File: src/rtl/ps2_key_decoder_if.sv
// Pin-level and key-level signals of the PS/2 keyboard decoder.
// The keyboard side supplies the pins; the decoder supplies the held key state.
`timescale 1ns/1ps

interface ps2_key_decoder_if;
  logic       ps2_clk;
  logic       ps2_data;
  logic       keypressed;
  logic [7:0] scancode;
  logic       frame_err;

  modport master (
    output ps2_clk,
    output ps2_data,
    input  keypressed,
    input  scancode,
    input  frame_err
  );

  modport slave (
    input  ps2_clk,
    input  ps2_data,
    output keypressed,
    output scancode,
    output frame_err
  );
endinterface

File: src/rtl/ps2_key_decoder.sv
// PS/2 keyboard receiver: synchronises and filters the pins, deframes 11-bit frames,
// and turns make/break byte sequences into a held scancode plus a keypressed level.
`timescale 1ns/1ps

module ps2_key_decoder #(
  parameter int FILTER_LEN     = 8,
  parameter int TIMEOUT_CYCLES = 100000
) (
  input logic            clk,
  input logic            rstn,
  ps2_key_decoder_if.slave bus
);

  localparam int FCW = $clog2(FILTER_LEN + 1);
  localparam int TW  = 17;

  typedef enum logic [1:0] {
    ST_IDLE   = 2'd0,
    ST_DATA   = 2'd1,
    ST_PARITY = 2'd2,
    ST_STOP   = 2'd3
  } rx_state_t;

  // A valid frame carries an odd number of ones across data and parity.
  function automatic logic odd_ones(input logic [8:0] v);
    return ^v;
  endfunction

  logic           ps2c_meta_r;
  logic           ps2c_sync_r;
  logic           ps2d_meta_r;
  logic           ps2d_sync_r;
  logic [FCW-1:0] filt_cnt_r;
  logic           filt_clk_r;
  logic           filt_clk_d_r;
  logic           e_s;
  logic           frame_good_s;

  rx_state_t      state_r;
  logic [3:0]     bit_cnt_r;
  logic [7:0]     shift_r;
  logic           parity_r;
  logic [TW-1:0]  tmo_cnt_r;
  logic           brk_r;
  logic           ext_r;
  logic           keypressed_r;
  logic [7:0]     scancode_r;
  logic           frame_err_r;

  // Two-flop synchronisers for both asynchronous pins, idling high.
  always_ff @(posedge clk or negedge rstn) begin
    if (!rstn) begin
      ps2c_meta_r <= 1'b1;
      ps2c_sync_r <= 1'b1;
      ps2d_meta_r <= 1'b1;
      ps2d_sync_r <= 1'b1;
    end else begin
      ps2c_meta_r <= bus.ps2_clk;
      ps2c_sync_r <= ps2c_meta_r;
      ps2d_meta_r <= bus.ps2_data;
      ps2d_sync_r <= ps2d_meta_r;
    end
  end

  // Glitch filter: the level follows the pin only after FILTER_LEN differing samples in a row.
  always_ff @(posedge clk or negedge rstn) begin
    if (!rstn) begin
      filt_cnt_r   <= FCW'(0);
      filt_clk_r   <= 1'b1;
      filt_clk_d_r <= 1'b1;
    end else begin
      filt_clk_d_r <= filt_clk_r;
      if (ps2c_sync_r == filt_clk_r) begin
        filt_cnt_r <= FCW'(0);
      end else if (filt_cnt_r == FCW'(FILTER_LEN - 1)) begin
        filt_cnt_r <= FCW'(0);
        filt_clk_r <= ps2c_sync_r;
      end else begin
        filt_cnt_r <= filt_cnt_r + FCW'(1);
      end
    end
  end

  // E is the single cycle in which the filtered clock has just fallen.
  assign e_s = filt_clk_d_r & ~filt_clk_r;

  // Stop-bit acceptance: stop must be high and the data+parity ones-count odd.
  always_comb begin
    frame_good_s = 1'b0;
    if (ps2d_sync_r && odd_ones({shift_r, parity_r})) begin
      frame_good_s = 1'b1;
    end else begin
      frame_good_s = 1'b0;
    end
  end

  // Frame receiver, timeout watchdog and make/break decoder with registered outputs.
  always_ff @(posedge clk or negedge rstn) begin
    if (!rstn) begin
      state_r      <= ST_IDLE;
      bit_cnt_r    <= 4'd0;
      shift_r      <= 8'h00;
      parity_r     <= 1'b0;
      tmo_cnt_r    <= TW'(0);
      brk_r        <= 1'b0;
      ext_r        <= 1'b0;
      keypressed_r <= 1'b0;
      scancode_r   <= 8'h00;
      frame_err_r  <= 1'b0;
    end else begin
      frame_err_r <= 1'b0;
      if ((state_r != ST_IDLE) && (tmo_cnt_r == TW'(TIMEOUT_CYCLES))) begin
        state_r     <= ST_IDLE;
        tmo_cnt_r   <= TW'(0);
        frame_err_r <= 1'b1;
      end else if (e_s) begin
        tmo_cnt_r <= TW'(0);
        case (state_r)
          ST_IDLE: begin
            if (!ps2d_sync_r) begin
              state_r   <= ST_DATA;
              bit_cnt_r <= 4'd0;
            end
          end
          ST_DATA: begin
            shift_r   <= {ps2d_sync_r, shift_r[7:1]};
            bit_cnt_r <= bit_cnt_r + 4'd1;
            if (bit_cnt_r == 4'd7) begin
              state_r <= ST_PARITY;
            end
          end
          ST_PARITY: begin
            parity_r <= ps2d_sync_r;
            state_r  <= ST_STOP;
          end
          ST_STOP: begin
            state_r <= ST_IDLE;
            if (!frame_good_s) begin
              frame_err_r <= 1'b1;
            end else if (shift_r == 8'hE0) begin
              ext_r <= 1'b1;
            end else if (shift_r == 8'hF0) begin
              // An E0 F0 sequence keeps the extension flag alongside the break.
              brk_r <= 1'b1;
              ext_r <= ext_r;
            end else if (brk_r) begin
              if (shift_r == scancode_r) begin
                keypressed_r <= 1'b0;
              end
              brk_r <= 1'b0;
              ext_r <= 1'b0;
            end else begin
              scancode_r   <= shift_r;
              keypressed_r <= 1'b1;
              ext_r        <= 1'b0;
            end
          end
          default: begin
            state_r <= ST_IDLE;
          end
        endcase
      end else if (state_r != ST_IDLE) begin
        tmo_cnt_r <= tmo_cnt_r + TW'(1);
      end
    end
  end

  assign bus.keypressed = keypressed_r;
  assign bus.scancode   = scancode_r;
  assign bus.frame_err  = frame_err_r;

endmodule

File: src/flat_wrapper.sv
// flat-port wrapper written by rule: the top's interface ports become plain ports
module ps2_key_decoder_flat 
#(
  parameter int FILTER_LEN     = 8,
  parameter int TIMEOUT_CYCLES = 100000
)
  (clk, rstn, bus_ps2_clk, bus_ps2_data, bus_keypressed, bus_scancode, bus_frame_err);
  ps2_key_decoder_if bus_i ();
  input logic clk;
  input logic rstn;
  input wire logic [$bits(bus_i.ps2_clk)-1:0] bus_ps2_clk;
  input wire logic [$bits(bus_i.ps2_data)-1:0] bus_ps2_data;
  output wire logic [$bits(bus_i.keypressed)-1:0] bus_keypressed;
  output wire logic [$bits(bus_i.scancode)-1:0] bus_scancode;
  output wire logic [$bits(bus_i.frame_err)-1:0] bus_frame_err;
  assign bus_i.ps2_clk = bus_ps2_clk;
  assign bus_i.ps2_data = bus_ps2_data;
  assign bus_keypressed = bus_i.keypressed;
  assign bus_scancode = bus_i.scancode;
  assign bus_frame_err = bus_i.frame_err;
  ps2_key_decoder #(.FILTER_LEN(FILTER_LEN), .TIMEOUT_CYCLES(TIMEOUT_CYCLES)) u_core (.clk(clk), .rstn(rstn), .bus(bus_i));
endmodule
File: config.mk
export PLATFORM = asap7
export DESIGN_NAME = ps2_key_decoder_flat
export DESIGN_NICKNAME = d
export VERILOG_FILES = /design/src/rtl/ps2_key_decoder_if.sv /design/src/rtl/ps2_key_decoder.sv /design/src/flat_wrapper.sv
export SDC_FILE = /design/constraint.sdc
export NUM_CORES = 1
export LEC_CHECK = 0
export BUFFER_PORTS_ARGS = -buffer_cell BUFx2_ASAP7_75t_R
export CELL_PAD_IN_SITES_DETAIL_PLACEMENT = 0
export CELL_PAD_IN_SITES_GLOBAL_PLACEMENT = 2
export CORE_MARGIN = 0.5
export CORE_UTILIZATION = 40
export CORNER = WC
export DETAILED_ROUTE_END_ITERATION = 6
export PLACE_DENSITY_LB_ADDON = 0.1
export SYNTH_ARGS = -nofsm -noshare
export SYNTH_HDL_FRONTEND = slang
export SYNTH_SLANG_ARGS = --single-unit
File: constraint.sdc
# times in ps, capacitances in fF
create_clock -name clk -period 530 [get_ports clk]
set_input_delay 106 -clock clk [delete_from_list [all_inputs] [get_ports clk]]
set_output_delay 106 -clock clk [all_outputs]
set_load 10 [all_outputs]
# Yosys cells after proc, flatten, opt, wreduce, memory -nomap -nowiden
# Cells that the tools add are included.
totals:
  elab_cells: 76
  reg_bits: 53
  output_inout_bits: 10
  input_bits: 4
classes:
  n_bitwise: 7
  n_eq_ne: 14
  addsub: 3
  n_mux: 20
  n_reduce_logical: 16
op_table:
  columns: ["operator", "count"]
  rows:
  - ["17-bit two-way mux", 3]
  - ["17-bit by 1-bit adder with 17-bit output (second input constant)", 1]
  - ["17-bit == test (second input constant)", 1]
  - ["8-bit == test (second input constant)", 2]
  - ["7-bit AND reduction", 2]
  - ["4-bit two-way mux", 3]
  - ["3-bit AND reduction", 3]
  - ["9-bit parity", 1]
  - ["4-bit by 1-bit adder with 4-bit output (second input constant)", 2]
  - ["4-bit by 3-bit == test with 1-bit output (second input constant)", 2]
  - ["8-bit == test", 1]
  - ["1-bit two-way mux", 8]
  - ["2-bit two-way mux", 4]
  - ["2-bit case mux with 4 select lines", 1]
  - ["4-bit case mux with 2 select lines", 1]
  - ["1-bit inverter", 6]
  - ["2-bit nonzero test", 3]
  - ["5-bit AND reduction", 1]
  - ["2-bit == test (second input constant)", 2]
  - ["2-bit inequality test (second input constant)", 2]
  - ["4-bit AND reduction", 1]
  - ["3-bit by 1-bit inequality test with 1-bit output (second input constant)", 1]
  - ["3-bit inequality test (second input constant)", 1]
  - ["3-bit nonzero test", 1]
  - ["other kinds (6)", 7]

# Logic depth before layout (Yosys ltp)
# Gate-level depths: netlist (run 1).
logic_depth:
  word_depth: 7
  depth_mapped: 8
  ltp_nobuf: 6

# Worst setup path after synthesis (run 1)
# No wires, ideal clock.
synth_path:
  kind: "register to register"
  startpoint: "reg u_core.tmo_cnt_r[0]"
  endpoint: "reg u_core.tmo_cnt_r[14]"
  stages_incl_launch_ff: 7
  setup_ps: 33.2
  required_ps: 496.8
  arrival_ps: 462.4
  synth_period_minus_slack_ps: 495.6
  n_path_buf: 0
  path_slack_ps: 34.4
  path_cell_list: "DFFASRHQNx1 OR3x1 OR4x1 OR3x2 OR4x1 XOR2x2 AND2x4"
synth_via:
  elab_chain_len: 4
  elab_cells_between_ends: 7
  cone_classes: "add/sub: 1; eq/ne: 1; mux: 3; reduce/logical: 2"
synth_rtl:
  columns: ["element", "line_no", "rtl"]
  rows:
  - ["start: declaration", "ps2_key_decoder.sv:43", "logic [TW-1:0] tmo_cnt_r;"]
  - ["start signal: assignment", "ps2_key_decoder.sv:163", "tmo_cnt_r <= tmo_cnt_r + TW'(1);"]
  - ["17-bit by 1-bit adder with 17-bit output", "ps2_key_decoder.sv:163", null]
  - ["17-bit two-way mux", "ps2_key_decoder.sv:162", "end else if (state_r != ST_IDLE) begin"]
  - ["17-bit two-way mux", "ps2_key_decoder.sv:116", "end else if (e_s) begin"]
  - ["17-bit two-way mux", "ps2_key_decoder.sv:112", "if ((state_r != ST_IDLE) && (tmo_cnt_r == TW'(TIMEOUT_CYCLES))) begin"]
# Several ways; a longest one is shown, not always the timed one. The select of a mux whose other input is x is not followed.
# A chain may end at the register's enable or synchronous reset.

# Final worst setup path (run 1)
layout_path:
  startpoint: "reg u_core.tmo_cnt_r[2]"
  endpoint: "reg u_core.tmo_cnt_r[14]"
# Same word-level chain as after synthesis.

==> results of run 1 <==
==> final timing paths <==
| check | from | end | slack (ps) |
|---|---|---|---|
| worst min-delay path | rstn | u_core.tmo_cnt_r[12] | 27 |
| worst min register to register | u_core.ps2d_meta_r | u_core.ps2d_sync_r | 65 |
| max in group asynchronous | rstn | u_core.state_r[1] | 363 |
| worst max-delay path | u_core.tmo_cnt_r[2] | u_core.tmo_cnt_r[14] | 33 |
| min in group clk | bus_ps2_data | u_core.ps2d_meta_r | 31 |
| worst max register to register | u_core.tmo_cnt_r[2] | u_core.tmo_cnt_r[14] | 33 |
==> power by group through the flow <==
stage	sequential (mW)	clock [mW]	combinational [mW]
2_1_floorplan	0.118	0	0.147
4_1_cts	0.114	0.0445	0.167
3_5_place_dp	0.116	0	0.166
6_report	0.113	0.0424	0.165
5_1_grt	0.115	0.0475	0.175
3_3_place_gp	0.116	0	0.166
==> metal layers <==
| layer | wire (um) | global-route usage (%) | up-vias | share of wire, % |
|---|---|---|---|---|
| M1 | - | - | 989 | - |
| M3 | 366 | 15.6 | 59 | 55 |
| M4 | 28 | 1.73 | 14 | 4.2 |
| M6 | 0 | 0 | 0 | 0 |
| M5 | 10 | 1.79 | 0 | 1.5 |
| M7 | 0 | 0 | - | 0 |
| M2 | 258 | 16.0 | 1384 | 39 |
==> cell usage after synthesis (7+ instances only) <==
library cell,count,area (um2)
AND3x1,15,1.31
INVx1,25,1.09
OR3x1,15,1.31
NAND2x1,15,1.31
OAI21x1,7,0.816
AND4x1,18,1.84
AOI21x1,18,2.10
OA21x2,8,0.816
AND2x2,18,1.57
XNOR2x2,14,2.25
DFFASRHQNx1,53,20.1
NOR2x1,7,0.612
XOR2x2,10,1.60
==> stage by stage <==
step | hold WS, ps | cell area, um2 | instances
after floorplan | 63.2 | 43.2 | 312
after global placement | 68.1 | 47.0 | 408
after detailed placement | 68.6 | 47.0 | 408
after CTS | 2.22 | 47.8 | 417
after global routing | 18.2 | 47.8 | 418
final | 26.6 | 47.8 | 418
==> layout make-up <==
| cell class | count | area, um2 | area share, % |
|---|---|---|---|
| Tap cell | 74 | 2.16 | 4.51 |
| Sequential cell | 53 | 20.1 | 42.0 |
| Inverter | 25 | 1.09 | 2.29 |
| Timing Repair Buffer | 33 | 2.52 | 5.27 |
| Multi-Input combinational cell | 172 | 19.0 | 39.7 |
| Clock buffer | 7 | 0.612 | 1.28 |
| Clock inverter | 1 | 0.0729 | 0.152 |
| Tie cell | 53 | 2.32 | 4.85 |
==> worst reg2reg max path: stages (launching register included) <==
cell and delay [ps]:
DFFASRHQNx1 115, OR3x1 68, OR4x1 77, OR3x2 71
OR4x1 65, XOR2x2 53, AND2x4 26
==> flip-flops by register name (all words and copies together) (netlist names) <==
| register | flops |
|---|---|
| u_core.bit_cnt_r | 4 |
| u_core.brk_r | 1 |
| u_core.bus.frame_err | 1 |
| u_core.bus.keypressed | 1 |
| u_core.bus.scancode | 8 |
| u_core.filt_clk_d_r | 1 |
| u_core.filt_clk_r | 1 |
| u_core.filt_cnt_r | 4 |
| u_core.parity_r | 1 |
| u_core.ps2c_meta_r | 1 |
| u_core.ps2c_sync_r | 1 |
| u_core.ps2d_meta_r | 1 |
| u_core.ps2d_sync_r | 1 |
| u_core.shift_r | 8 |
| u_core.state_r | 2 |
| u_core.tmo_cnt_r | 17 |
==> repair_timing <==
item / CTS / global route
hold buffers: 1 / 1
setup endpoints to repair: 0 / 0
endpoints found under the hold margin: 1 / 1
==> logic make-up (layout without fill, tap and decap cells) <==
kind of cell,after synthesis,after routing
and+or+nand+nor,106,106
DFF,53,53
AOI/OAI and AO/OA,41,41
buffers and inverters,34,66
xor gates and xnor gates,25,25
other,1,53
==> flow_summary.json, run 1 <==
{
  "wl_per_cell_um": 1.59,
  "setup_slack_ps": 32.9,
  "rsz0062_at_grt": "false",
  "async_flop_share_pct": 100,
  "pwr-share-clk_pct": 13.2,
  "diodes": 0,
  "grt_usage_pct": 7.22,
  "status": "complete, no violations",
  "clk_pin_slew_ps": 69,
  "finalWirelength_um": 663,
  "layout_common_cells": "53 x DFFASRHQNx1, 53 x TIEHIx1, 35 x BUFx2",
  "min_path_type": "in2async",
  "routabilityCongestion": 0.507,
  "yosys_warnings": 1,
  "path_class": "reg2reg",
  "power_uw": 321,
  "synth_area_um2": 40.9,
  "rr_worst_depth": 6,
  "cp-start-kind": "flop",
  "dpl_worst_slack_ps": 42.6,
  "hold_viol": 0,
  "period_minus_slack_ps": 497,
  "path_delay_family": "simple AND/OR/NAND/NOR gates",
  "cts_resized": 0,
  "crit_slowest_cell": "DFFASRHQNx1",
  "overflow": 0,
  "synth_xor_area_share_pct": 9.83,
  "dp_hpwl_um": 504,
  "start_util_pct": 40.8,
  "power.leakage_nw": 481,
  "required_ps": 592,
  "tightest_slew_ps": 161,
  "crit_chain": "OR3x1 -> OR4x1 -> OR3x2 -> OR4x1 -> XOR2x2 -> AND2x4",
  "power_density_mw_per_mm2": 6700,
  "nets": 347,
  "cts_tree": "done",
  "intPower_uw": 186,
  "max_stage_delay_ps": 115,
  "slew_viol_final": 0,
  "cts_buffers": 5,
  "drt-initial-drc-count": 34,
  "max_cap_violations": 0,
  "grt_max_degree": 34,
  "cts.sinks": 53,
  "ys_types": 32,
  "fin_crit_sh_pct": 93.8,
  "grt_first_pass_wirelength_um": 1120,
  "peakVddDrop_v": 0.00490,
  "syn2layout_area_growth_pct": 16.9,
  "syn-mean-instance-area_um2": 0.157,
  "postCtsSetupBuffers": 0,
  "dieArea_um2": 124,
  "portBuffers": 13,
  "die_w_um": 11.1,
  "rows": 37,
  "fin_setup_tns_ps": 0,
  "top_level_ports": 14,
  "fin_skew_ps": 11.4,
  "cts.path.max_buffers": 2,
  "p_seq_share_pct": 35.3,
  "setup_viol": 0,
  "synth-compound-area-share_pct": 11.3,
  "drt_pre_antenna_iters": 3,
  "num_vias": 2446,
  "synthAdderAreaFrac_pct": 0,
  "yosysSeqAreaShare_pct": 49.1,
  "insertion_delay_ps": 88,
  "coreArea_um2": 100,
  "first_global_vias": 2402,
  "fillers": 568,
  "cp.buffers_inverters": 0,
  "worst-path-max-fanout": 5,
  "crit_path_end_kind": "flop",
  "synth_ff_type": "DFFASRHQNx1",
  "vias_per_cell": 5.85,
  "die_h_um": 11.1,
  "h-tree-depth": 2,
  "final_core_util_pct": 47.7,
  "cp.arrival_ps": 559,
  "drc": 0,
  "ys_ff_latch": 53,
  "root_buffer": "BUFx2",
  "cp.depth": 6,
  "comb_power_share_pct": 51.4,
  "layout-drive-gt1-share_pct": 28.8,
  "max_slew_margin_pct": 49.6,
  "ant_nets": 0,
  "switching_share_pct": 41.9,
  "fmaxAchievable_ghz": 2.01,
  "crit_path_frequent_cell": "OR4x1",
  "synth_comb_area_leader": "simple AND/OR/NAND/NOR gates",
  "power.switching_uw": 134,
  "syn_inst": 260,
  "synthSimpleGateAreaFrac_pct": 25.3
}
No activity file was read; power rests on OpenSTA's default activity.
==> run 2: changes to the inputs <==
--- a/config.mk
+++ b/config.mk
@@ -9,7 +9,7 @@
 export CELL_PAD_IN_SITES_DETAIL_PLACEMENT = 0
 export CELL_PAD_IN_SITES_GLOBAL_PLACEMENT = 2
 export CORE_MARGIN = 0.5
-export CORE_UTILIZATION = 40
+export CORE_UTILIZATION = 43
 export CORNER = WC
 export DETAILED_ROUTE_END_ITERATION = 6
 export PLACE_DENSITY_LB_ADDON = 0.1
==> flow_summary.json, run 2 (synthesis gave the netlist of run 1 again) <==
{
  "coreArea_um2": 91.3,
  "h-tree-depth": 2,
  "drt_pre_antenna_iters": 2,
  "grt_first_pass_wirelength_um": 1090,
  "comb_power_share_pct": 50.8,
  "setup_viol": 0,
  "root_buffer": "BUFx2",
  "final_core_util_pct": 52.2,
  "finalWirelength_um": 656,
  "path_class": "reg2reg",
  "rr_endpoint": "u_core.tmo_cnt_r[14]",
  "required_ps": 592,
  "layout-drive-gt1-share_pct": 28.4,
  "diodes": 0,
  "nets": 345,
  "wl_per_cell_um": 1.59,
  "post-place-cells": 402,
  "dieArea_um2": 116,
  "tightest_slew_ps": 216,
  "drt-initial-drc-count": 48,
  "start_util_pct": 44.8,
  "cts_resized": 0,
  "ant_nets": 0,
  "worst-path-max-fanout": 5,
  "intPower_uw": 196,
  "routabilityCongestion": 0.541,
  "die_h_um": 10.8,
  "overflow": 0,
  "power_density_mw_per_mm2": 6980,
  "dp_hpwl_um": 490,
  "largest_reg_flops": 17,
  "dpl_cell_area_um2": 46.7,
  "switching_share_pct": 41.1,
  "fin_skew_ps": 10.5,
  "grt_max_degree": 45,
  "insertion_delay_ps": 86,
  "r2r_slack_ps": 26,
  "top_level_ports": 14,
  "stdcell_count": 412,
  "power.leakage_nw": 480,
  "hold_ws_ps": 32.6,
  "max_cap_violations": 0,
  "rsz0062_at_grt": "false",
  "max_slew_margin_pct": 32.4,
  "hold_viol": 0,
  "p_seq_share_pct": 33.8,
  "slew_viol_final": 0,
  "portBuffers": 13,
  "min_path_type": "in2reg",
  "min-delay-start": "bus_ps2_clk",
  "crit_path_end_kind": "flop",
  "pwr-share-clk_pct": 15.4,
  "top_register": "u_core.tmo_cnt_r",
  "final_cell_area_um2": 47.7,
  "status": "complete, no violations",
  "cts_tree": "done",
  "num_vias": 2555,
  "period_minus_slack_ps": 504,
  "fin_crit_sh_pct": 95.1,
  "first_global_vias": 2349,
  "power.switching_uw": 137,
  "rows": 35,
  "layout_common_cells": "53 x DFFASRHQNx1, 53 x TIEHIx1, 34 x BUFx2",
  "fmaxAchievable_ghz": 1.98,
  "holdPathStages": 2,
  "vias_per_cell": 6.20,
  "r2r-start": "u_core.tmo_cnt_r[2]",
  "cts.sinks": 53,
  "fin_setup_tns_ps": 0,
  "clk_pin_slew_ps": 69,
  "peakVddDrop_v": 0.00447,
  "holdPathEnd": "u_core.ps2c_meta_r",
  "syn2layout_area_growth_pct": 16.6,
  "die_w_um": 10.8,
  "grt_usage_pct": 7.52,
  "drc": 0,
  "cp-start-kind": "flop",
  "cts.path.max_buffers": 2,
  "cp.arrival_ps": 566,
  "cts_buffers": 5,
  "rr_worst_depth": 6
}
-- run 2: changes by cell type in the layout (fill, tap and decap cells not counted), sizes merged --
cell  before  now
BUF       40   39
INV       26   25
-- run 2: what timing repair did --
item | 4_1_cts | 5_1_grt
endpoints found under the hold margin | 0 | 2
hold buffers | 0 | 2
setup buffers | 0 | 0
-- run 2: cell type report --
cell class / count / area (um2)
fillers: 490 / 43.6
flip-flops and latches: 53 / 20.1
repair buffers: 31 / 2.29
well taps: 70 / 2.04
clock buffers: 8 / 0.919
multi-input cells: 172 / 19.0
inverters: 25 / 1.09
tie cells: 53 / 2.32
-- run 2: through the flow --
| stage | worst slack [ps] | power (mW) |
|---|---|---|
| 5_1_grt | 17.4 | 0.346 |
| 4_1_cts | 27.3 | 0.336 |
| 6_report | 25.8 | 0.333 |
| 3_3_place_gp | 44.6 | 0.284 |
| 2_1_floorplan | 34.4 | 0.266 |
| 3_5_place_dp | 41.0 | 0.285 |
-- run 2: worst max-delay path, cell delays in order, from the launching register on --
cell and delay (ps):
DFFASRHQNx1 119, OR3x1 68, OR4x1 78, OR3x2 71
OR4x1 65, XOR2x2 53, AND2x4 26
-- run 2: how the worst max path moves through the flow --
stage,end,start
floorplan,u_core.tmo_cnt_r[14],u_core.tmo_cnt_r[0]
global placement,u_core.tmo_cnt_r[14],u_core.tmo_cnt_r[2]
detailed placement,u_core.tmo_cnt_r[14],u_core.tmo_cnt_r[2]
CTS,u_core.tmo_cnt_r[14],u_core.tmo_cnt_r[2]
global route,u_core.tmo_cnt_r[14],u_core.tmo_cnt_r[2]
finish,u_core.tmo_cnt_r[14],u_core.tmo_cnt_r[2]
-- run 2: power by group through the flow --
stage	Combinational [mW]	Clock, mW	Sequential [mW]
after floorplan	0.147	0	0.118
final	0.169	0.0514	0.112
after global placement	0.169	0	0.115
after detailed placement	0.169	0	0.115
after global routing	0.177	0.0549	0.114
after CTS	0.170	0.0528	0.113
-- run 2: layer usage --
layer	wire [um]	global-route usage [%]	share of wire, %
M2	278	18.1	42
M3	334	15.3	51
M4	34	1.72	5.2
M5	8	1.60	1.2
M6	0	0	0
M7	0	0	0
==> run 3: changes to the inputs <==
==> constraint.sdc (replaced) <==
# times in ps, capacitances in fF
create_clock -name clk -period 530 [get_ports clk]
set_input_delay 79.5 -clock clk [delete_from_list [all_inputs] [get_ports clk]]
set_output_delay 79.5 -clock clk [all_outputs]
set_load 10 [all_outputs]
==> flow_summary.json, run 3 (synthesis gave the netlist of run 1 again) <==
{
  "grt_first_pass_wirelength_um": 1090,
  "fillers": 492,
  "first_global_vias": 2356,
  "finalWirelength_um": 659,
  "top_register": "u_core.tmo_cnt_r",
  "routabilityCongestion": 0.541,
  "rows": 35,
  "h-tree-depth": 2,
  "ant_nets": 0,
  "nets": 347,
  "final_cell_area_um2": 47.9,
  "wl_per_cell_um": 1.59,
  "cts.sinks": 53,
  "crit_path_end_kind": "flop",
  "dieArea_um2": 116,
  "period_minus_slack_ps": 505,
  "vias_per_cell": 6.19,
  "required_ps": 591,
  "tightest_slew_ps": 218,
  "switching_share_pct": 41.1,
  "root_buffer": "BUFx2",
  "die_h_um": 10.8,
  "largest_reg_flops": 17,
  "max_cap_violations": 0,
  "layout_common_cells": "53 x DFFASRHQNx1, 53 x TIEHIx1, 36 x BUFx2",
  "multiInputGateArea_um2": 19.0,
  "stdcell_count": 414,
  "ff_latch_area_um2": 20.1,
  "post-place-cells": 402,
  "syn2layout_area_growth_pct": 17.0,
  "start_util_pct": 44.8,
  "cp-start-kind": "flop",
  "fin_crit_sh_pct": 95.3,
  "clk_pin_slew_ps": 69,
  "portBuffers": 13,
  "dp_hpwl_um": 490,
  "grt_usage_pct": 7.52,
  "layout-drive-gt1-share_pct": 28.8,
  "die_w_um": 10.8,
  "crit_slowest_cell": "DFFASRHQNx1",
  "max_slew_margin_pct": 31.8,
  "status": "complete, no violations",
  "power_density_mw_per_mm2": 6960,
  "cts.path.max_buffers": 2,
  "dpl_cell_area_um2": 46.7,
  "coreArea_um2": 91.3,
  "max_stage_delay_ps": 119,
  "cp.buffers_inverters": 0,
  "drt_pre_antenna_iters": 2,
  "overflow": 0,
  "cts_buffers": 5,
  "diodes": 0,
  "grt_max_degree": 45,
  "p_seq_share_pct": 33.7,
  "fin_skew_ps": 9.72,
  "crit_path_frequent_cell": "OR4x1",
  "slew_viol_final": 0,
  "worst-path-max-fanout": 5,
  "power.switching_uw": 137,
  "path_delay_family": "simple AND/OR/NAND/NOR gates",
  "drt-initial-drc-count": 39,
  "fmaxAchievable_ghz": 1.98,
  "setup_viol": 0,
  "drc": 0,
  "comb_power_share_pct": 50.8,
  "insertion_delay_ps": 86,
  "pwr-share-clk_pct": 15.4,
  "cts_tree": "done",
  "crit_chain": "OR3x1 -> OR4x1 -> OR3x2 -> OR4x1 -> XOR2x2 -> AND2x4",
  "power_uw": 333,
  "cp.arrival_ps": 566,
  "hold_viol": 0,
  "rsz0062_at_grt": "false",
  "postCtsSetupBuffers": 0,
  "peakVddDrop_v": 0.00448,
  "fin_setup_tns_ps": 0,
  "power.leakage_nw": 481,
  "intPower_uw": 196,
  "num_vias": 2562,
  "path_class": "reg2reg",
  "top_level_ports": 14,
  "min_path_type": "in2async"
}
run 3: cell types whose count changed in the layout (fill, tap and decap cells not counted):
cell,before,now
BUFx2,34,36
run 3: repair_timing:
action                                 4_1_cts  5_1_grt
endpoints found under the hold margin        2        2
hold buffers                                 2        2
resized for setup                            0        0
run 3: layout make-up:
type	count	share of cell area [%]
Sequential cell	53	42.0
Multi-Input combinational cell	172	39.6
Timing Repair Buffer	33	5.09
Tie cell	53	4.84
Tap cell	70	4.26
Inverter	25	2.28
Clock buffer	8	1.92
run 3: worst paths after layout:
kind	endpoint	startpoint	slack (ps)	cells after the start
setup / recovery	u_core.tmo_cnt_r[14]	u_core.tmo_cnt_r[2]	25	6
hold / removal	u_core.bit_cnt_r[0]	rstn	16	1
setup reg to reg	u_core.tmo_cnt_r[14]	u_core.tmo_cnt_r[2]	25	6
hold reg to reg	u_core.ps2c_sync_r	u_core.ps2c_meta_r	62	1
max in group asynchronous	u_core.tmo_cnt_r[12]	rstn	374	2
min in group clk	u_core.ps2d_meta_r	bus_ps2_data	33	3
run 3: power groups by stage:
stage               registers, mW  logic (mW)  clock network [mW]
finish                      0.112       0.169              0.0514
global route                0.114       0.177              0.0549
CTS                         0.113       0.170              0.0528
detailed placement          0.115       0.169                   0
global placement            0.115       0.169                   0
floorplan                   0.118       0.147                   0
run 3: stage by stage:
| step | hold WS, ps | utilization, % | setup slack, ps |
|---|---|---|---|
| finish | 16.4 | 52.4 | 24.7 |
| global route | 15.6 | 52.4 | 17.4 |
| CTS | 3.72 | 52.2 | 27.3 |
| detailed placement | 69.6 | 51.1 | 41.0 |
| global placement | 68.2 | 51.1 | 44.6 |
| floorplan | 36.7 | - | 34.4 |
run 3: routing by layer:
| metal | wire, um | share of wire, % | GRT usage (%) |
|---|---|---|---|
| M2 | 278 | 42 | 18.2 |
| M3 | 335 | 51 | 15.3 |
| M4 | 37 | 5.6 | 1.65 |
| M5 | 8 | 1.2 | 1.60 |
| M6 | 0 | 0 | 0 |
| M7 | 0 | 0 | 0 |
run 3: worst reg2reg max path, stage delays in order (launching register included):
cell and delay (ps):
DFFASRHQNx1 119, OR3x1 68, OR4x1 78, OR3x2 71, OR4x1 65, XOR2x2 53, AND2x4 27
